$ cat src/rtl/demux2_pkg.sv
// Shared constants and types for the 1:2 stream demultiplexer.
// Port identifiers name the in_sel encoding; stat_t is the optional beat-counter type.
package demux2_pkg;

    localparam logic PORT0  = 1'b0;
    localparam logic PORT1  = 1'b1;
    localparam int   STAT_W = 16;

    typedef logic [STAT_W-1:0] stat_t;

endpackage

$ cat src/rtl/demux2_stream_sync_fifo.sv
// Single-clock FIFO used as one output queue of demux2_stream.
// DEPTH must be a power of two, so the pointers wrap without any extra compare.
module sync_fifo #(
    parameter int WIDTH = 8,
    parameter int DEPTH = 2
) (
    input  logic             clk,
    input  logic             reset_n,
    input  logic             push,
    input  logic [WIDTH-1:0] push_data,
    input  logic             pop,
    output logic [WIDTH-1:0] head,
    output logic             empty,
    output logic             full
);

    localparam int AW    = $clog2(DEPTH);
    localparam int CNT_W = AW + 1;

    logic [AW-1:0]    wr_ptr_q, wr_ptr_d;
    logic [AW-1:0]    rd_ptr_q, rd_ptr_d;
    logic [CNT_W-1:0] count_q, count_d;
    logic [WIDTH-1:0] mem_q [DEPTH];
    logic [WIDTH-1:0] mem_d [DEPTH];

    logic do_push;
    logic do_pop;

    assign empty = (count_q == '0);
    assign full  = (count_q == CNT_W'(DEPTH));
    assign head  = mem_q[rd_ptr_q];

    // Full and empty come from registered state only, so a same-cycle pop
    // never makes room for a push, and a push into an empty queue is not
    // visible at the head until the following cycle.
    assign do_push = push && !full;
    assign do_pop  = pop && !empty;

    // NOTE: every variable assigned in always_comb gets a default first, so no latch is inferred.
    always_comb begin
        wr_ptr_d = wr_ptr_q;
        rd_ptr_d = rd_ptr_q;
        count_d  = count_q;
        mem_d    = mem_q;
        if (do_push) begin
            mem_d[wr_ptr_q] = push_data;
            wr_ptr_d        = wr_ptr_q + AW'(1);
        end
        if (do_pop) begin
            rd_ptr_d = rd_ptr_q + AW'(1);
        end
        case ({do_push, do_pop})
            2'b10:   count_d = count_q + CNT_W'(1);
            2'b01:   count_d = count_q - CNT_W'(1);
            default: count_d = count_q;
        endcase
    end

    // NOTE: the storage is reset as well so the head reads 0 while reset is
    // held; this is affordable only because DEPTH is tiny.
    always_ff @(posedge clk or negedge reset_n) begin
        if (!reset_n) begin
            wr_ptr_q <= '0;
            rd_ptr_q <= '0;
            count_q  <= '0;
            for (int i = 0; i < DEPTH; i++) begin
                mem_q[i] <= '0;
            end
        end else begin
            // NOTE: sequential state uses non-blocking assignments only.
            wr_ptr_q <= wr_ptr_d;
            rd_ptr_q <= rd_ptr_d;
            count_q  <= count_d;
            mem_q    <= mem_d;
        end
    end

endmodule

$ cat src/rtl/demux2_stream.sv
// 1:2 valid/ready demultiplexer: in_sel steers each accepted beat into one of two FIFOs.
// Define DEMUX2_STREAM_STATS_EN to add saturating per-port accepted-beat counters cnt0/cnt1.
module demux2_stream
    import demux2_pkg::*;
#(
    parameter int WIDTH = 8,
    parameter int DEPTH = 2
) (
    input  logic             clk,
    input  logic             reset_n,
    input  logic             in_valid,
    input  logic [WIDTH-1:0] in_data,
    input  logic             in_sel,
    output logic             in_ready,
    output logic             out0_valid,
    output logic [WIDTH-1:0] out0_data,
    input  logic             out0_ready,
    output logic             out1_valid,
    output logic [WIDTH-1:0] out1_data,
    input  logic             out1_ready
`ifdef DEMUX2_STREAM_STATS_EN
    ,
    output stat_t            cnt0,
    output stat_t            cnt1
`endif
);

    logic empty0, full0, empty1, full1;
    logic accept, push0, push1;

    // Only the selected port's fullness gates the input, so a full port stalls
    // the producer even when the other port has room; this preserves per-port order.
    assign in_ready = (in_sel == PORT1) ? !full1 : !full0;
    assign accept   = in_valid && in_ready;
    assign push0    = accept && (in_sel == PORT0);
    assign push1    = accept && (in_sel == PORT1);

    assign out0_valid = !empty0;
    assign out1_valid = !empty1;

    sync_fifo #(.WIDTH(WIDTH), .DEPTH(DEPTH)) u_fifo0 (
        .clk       (clk),
        .reset_n   (reset_n),
        .push      (push0),
        .push_data (in_data),
        .pop       (out0_ready),
        .head      (out0_data),
        .empty     (empty0),
        .full      (full0)
    );

    sync_fifo #(.WIDTH(WIDTH), .DEPTH(DEPTH)) u_fifo1 (
        .clk       (clk),
        .reset_n   (reset_n),
        .push      (push1),
        .push_data (in_data),
        .pop       (out1_ready),
        .head      (out1_data),
        .empty     (empty1),
        .full      (full1)
    );

`ifdef DEMUX2_STREAM_STATS_EN
    stat_t cnt0_q, cnt0_d;
    stat_t cnt1_q, cnt1_d;

    // Counters stick at all-ones instead of wrapping.
    always_comb begin
        cnt0_d = cnt0_q;
        cnt1_d = cnt1_q;
        if (push0 && (cnt0_q != '1)) cnt0_d = cnt0_q + stat_t'(1);
        if (push1 && (cnt1_q != '1)) cnt1_d = cnt1_q + stat_t'(1);
    end

    always_ff @(posedge clk or negedge reset_n) begin
        if (!reset_n) begin
            cnt0_q <= '0;
            cnt1_q <= '0;
        end else begin
            cnt0_q <= cnt0_d;
            cnt1_q <= cnt1_d;
        end
    end

    assign cnt0 = cnt0_q;
    assign cnt1 = cnt1_q;
`endif

endmodule

$ cat config.mk
export PLATFORM = asap7
export DESIGN_NAME = demux2_stream
export DESIGN_NICKNAME = d
export VERILOG_FILES = /design/src/rtl/demux2_pkg.sv /design/src/rtl/demux2_stream_sync_fifo.sv /design/src/rtl/demux2_stream.sv
export SDC_FILE = /design/constraint.sdc
export NUM_CORES = 1
export LEC_CHECK = 0
export BUFFER_PORTS_ARGS = -buffer_cell BUFx3_ASAP7_75t_R
export CELL_PAD_IN_SITES_DETAIL_PLACEMENT = 0
export CELL_PAD_IN_SITES_GLOBAL_PLACEMENT = 2
export CORE_UTILIZATION = 28
export CORNER = WC
export DETAILED_ROUTE_END_ITERATION = 8
export HOLD_SLACK_MARGIN = 15.0
export PLACE_DENSITY = 0.63
export SYNTH_ARGS = -nofsm -noshare
export SYNTH_HDL_FRONTEND = slang
export SYNTH_SLANG_ARGS = --single-unit
$ cat constraint.sdc
# times in ps, capacitances in fF
create_clock -name clk -period 860 [get_ports clk]
set_input_delay 129 -clock clk [delete_from_list [all_inputs] [get_ports clk]]
set_output_delay 129 -clock clk [all_outputs]
set_load 3 [all_outputs]
==> metrics.yaml <==
critical_path:
  start_kind: "flip-flop"
  path_depth: 3
  crit_family: "flip-flops"
  cpPeakStageDelay_ps: 188
  critPathBufInv: 1
  critPathArrivalTime_ps: 394
  crit_path_max_fanout: 17
  worstSetupEndpointType: "primary output"
  cp_data_required_time_ps: 731
  cpMaxStageDelayCell: "DFFASRHQNx1"
  path_class: "reg -> out"
  reg2regPathDepth: 4
  cp_cell_sequence: "NAND2x1, OA21x2, BUFx3"
detailed_routing:
  wl_m2_um: 239
  finalWirelength_um: 569
  ant_nets: 0
  top_layer: "M5"
  dr_wl_m4_um: 32
  firstDrtPassIters: 4
  dr_wl_m3_um: 279
  vias: 2023
  drt-initial-drc-count: 23
  wl_per_cell_um: 1.57
  drc: 0
  avgViaCountPerCell: 5.57
floorplan:
  start_util_pct: 28.9
  die_h_um: 12.6
  coreArea_um2: 108
  pin_count: 33
  die_area_um2: 158
  die_w_um: 12.6
  placementRows: 38
yosys:
  ys.flop_type: "DFFASRHQNx1"
  synthAdderAreaFrac_pct: 0
  synth_area_um2: 31.2
  synthSimpleGateAreaFrac_pct: 19.1
  synth_cell_types: 26
  seq_area_frac_synth_pct: 48.6
  syn_area_per_cell_um2: 0.141
  yosys.area_share.xor_xnor_pct: 2.06
  synth_cells: 221
  yosysWarnings: 1
  synth_compound_area_share_pct: 20.2
  async_reset_ff_share_pct: 100
  ys_seq_elements: 40
  synth_comb_area_leader: "compound AO/OA/AOI/OAI gates"
clocking:
  post_cts_resized: 0
  cts-root-buf: "BUFx2"
  cts_tree: "built"
  clock_sinks: 40
  cts_setup_buffers: 0
  clk_pin_slew_ps: 59
  cts_inserted_buffers: 5
  postCtsHoldBufs: 0
  clk_path_buf_depth: 2
  htree_levels: 2
  clk_latency_ps: 80
job:
  maxCapViolCount: 0
placement:
  gp_congestion: 0.496
  hpwl_um: 405
  io_buffers: 32
  place_ws_ps: 421
cells_and_area:
  area_growth_pct: 18.9
  nNetsFinal: 300
  drive_above_1_share_pct: 30.7
  fill_cells: 532
  register_area_um2: 15.2
  n_antenna_cell: 0
  multi_input_area_um2: 12.9
timing:
  period_share_pct: 60.9
  setup_ws_ps: 337
  rsz0062_at_grt: "false"
  fin_crit_ps: 523
  drv_slew: 0
  skew_ps: 8.42
  slew_headroom_pct: 28.0
  finalSetupTns_ps: 0
  setup_viol: 0
  fmax_ghz: 1.91
  worst_pin_slew_ps: 230
  final_hold_viol_count: 0
global_routing:
  overflow: 0
  grt_max_degree: 41
  track_usage_pct: 4.57
  grt_pass1_vias: 1954
  grt_pass1_wl_um: 941
outcome:
  outcome: "finished, final reports clean"
worst_hold_path:
  hold_path_class: "in -> async"
power_and_ir_drop:
  powerDensity_mw_per_mm2: 6090
  p_leak_nw: 313
  vdd_drop_max_mv: 1.77
[power breakdown]
group          switching [mW]  internal [mW]
logic                  0.0471         0.0602
registers              0.0214         0.0730
clock network          0.0143        0.00977
[per-stage QoR]
step | util (%) | instance area, um^2 | power (mW) | hold slack (ps) | cells
after floorplan | - | 32.9 | 0.178 | 99.1 | 260
after global placement | 33.7 | 36.4 | 0.205 | 102 | 355
after detailed placement | 33.7 | 36.4 | 0.205 | 102 | 355
after CTS | 34.4 | 37.1 | 0.228 | 69.5 | 363
after global routing | 34.4 | 37.1 | 0.236 | 68.3 | 363
final | 34.4 | 37.1 | 0.226 | 65.9 | 363
[worst register-to-register path: stages (launching register included)]
cell and delay (ps):
DFFASRHQNx1 124, INVx1 35, OA211x2 92, NAND2x1 81, AO21x1 48
[synth_stat cells, types with 2 or more instances]
library cell  number  area [um^2]
BUFx2              7        0.510
OR2x2              2        0.175
XNOR2x2            4        0.642
BUFx12f            2        0.525
BUFx4f             2        0.233
AND3x1            20         1.75
INVx1             32         1.40
AO211x2            2        0.467
OA21x2            33         3.37
OA211x2            2        0.233
OR3x1              2        0.175
NAND2x1           39         3.41
AO32x1             2        0.233
AND2x2             2        0.175
AO21x1            20         1.75
DFFASRHQNx1       40         15.2
[final cells by class]
| class | instances | share of cell area (%) |
|---|---|---|
| Clock buffer | 7 | 1.73 |
| Clock inverter | 1 | 0.196 |
| Inverter | 34 | 4.20 |
| Multi-Input combinational cell | 133 | 34.8 |
| Sequential cell | 40 | 40.8 |
| Tap cell | 76 | 5.97 |
| Tie cell | 40 | 4.71 |
| Timing Repair Buffer | 32 | 7.54 |
[worst paths after layout]
check                                   start                 to  slack [ps]
setup / recovery             u_fifo0.rd_ptr_q       out0_data[6]         337
hold / removal                        reset_n   u_fifo0.mem_q[7]          66
setup reg to reg           u_fifo0.count_q[0]  u_fifo0.mem_q[10]         453
hold reg to reg              u_fifo0.mem_q[0]   u_fifo0.mem_q[0]         101
max in group asynchronous             reset_n   u_fifo1.mem_q[7]         739
min in group clk                   in_data[0]   u_fifo1.mem_q[8]          75
[routing by layer]
layer	global-route usage (%)	vias up
M4	1.65	20
M3	8.91	59
M5	1.48	0
M7	0	-
M1	-	801
M2	10.4	1143
M6	0	0
[registers in the layout (all words and copies together), names as in the netlist]
register	cells
u_fifo0.wr_ptr_q	1
u_fifo0.mem_q	16
u_fifo1.rd_ptr_q	1
u_fifo1.mem_q	16
u_fifo1.count_q	2
u_fifo0.rd_ptr_q	1
u_fifo1.wr_ptr_q	1
u_fifo0.count_q	2
[cell usage in the layout (no fill, tap or decap)]
cell and instances:
OA21x2 33, BUFx10 1, XNOR2x2 4, OR4x1 1, OA211x2 2, OR2x2 2, DFFASRHQNx1 40, AND4x1 1
INVx2 1, TIEHIx1 40, AO221x1 1, BUFx3 32, AO32x1 2, BUFx2 6, AO21x1 20, INVx3 1
INVx5 1, AND2x2 2, OR3x1 2, AO211x2 2, AO21x2 1, NAND2x1 39, NOR2x1 1, AND3x1 20
INVx1 32
[kinds of logic after synthesis]
logic type      after synthesis
buf+inv                      47
simple gates                 68
compound gates               61
xor+xnor                      4
flops                        40
other cells                   1
Note: power is estimated with default switching activity, not from simulation.
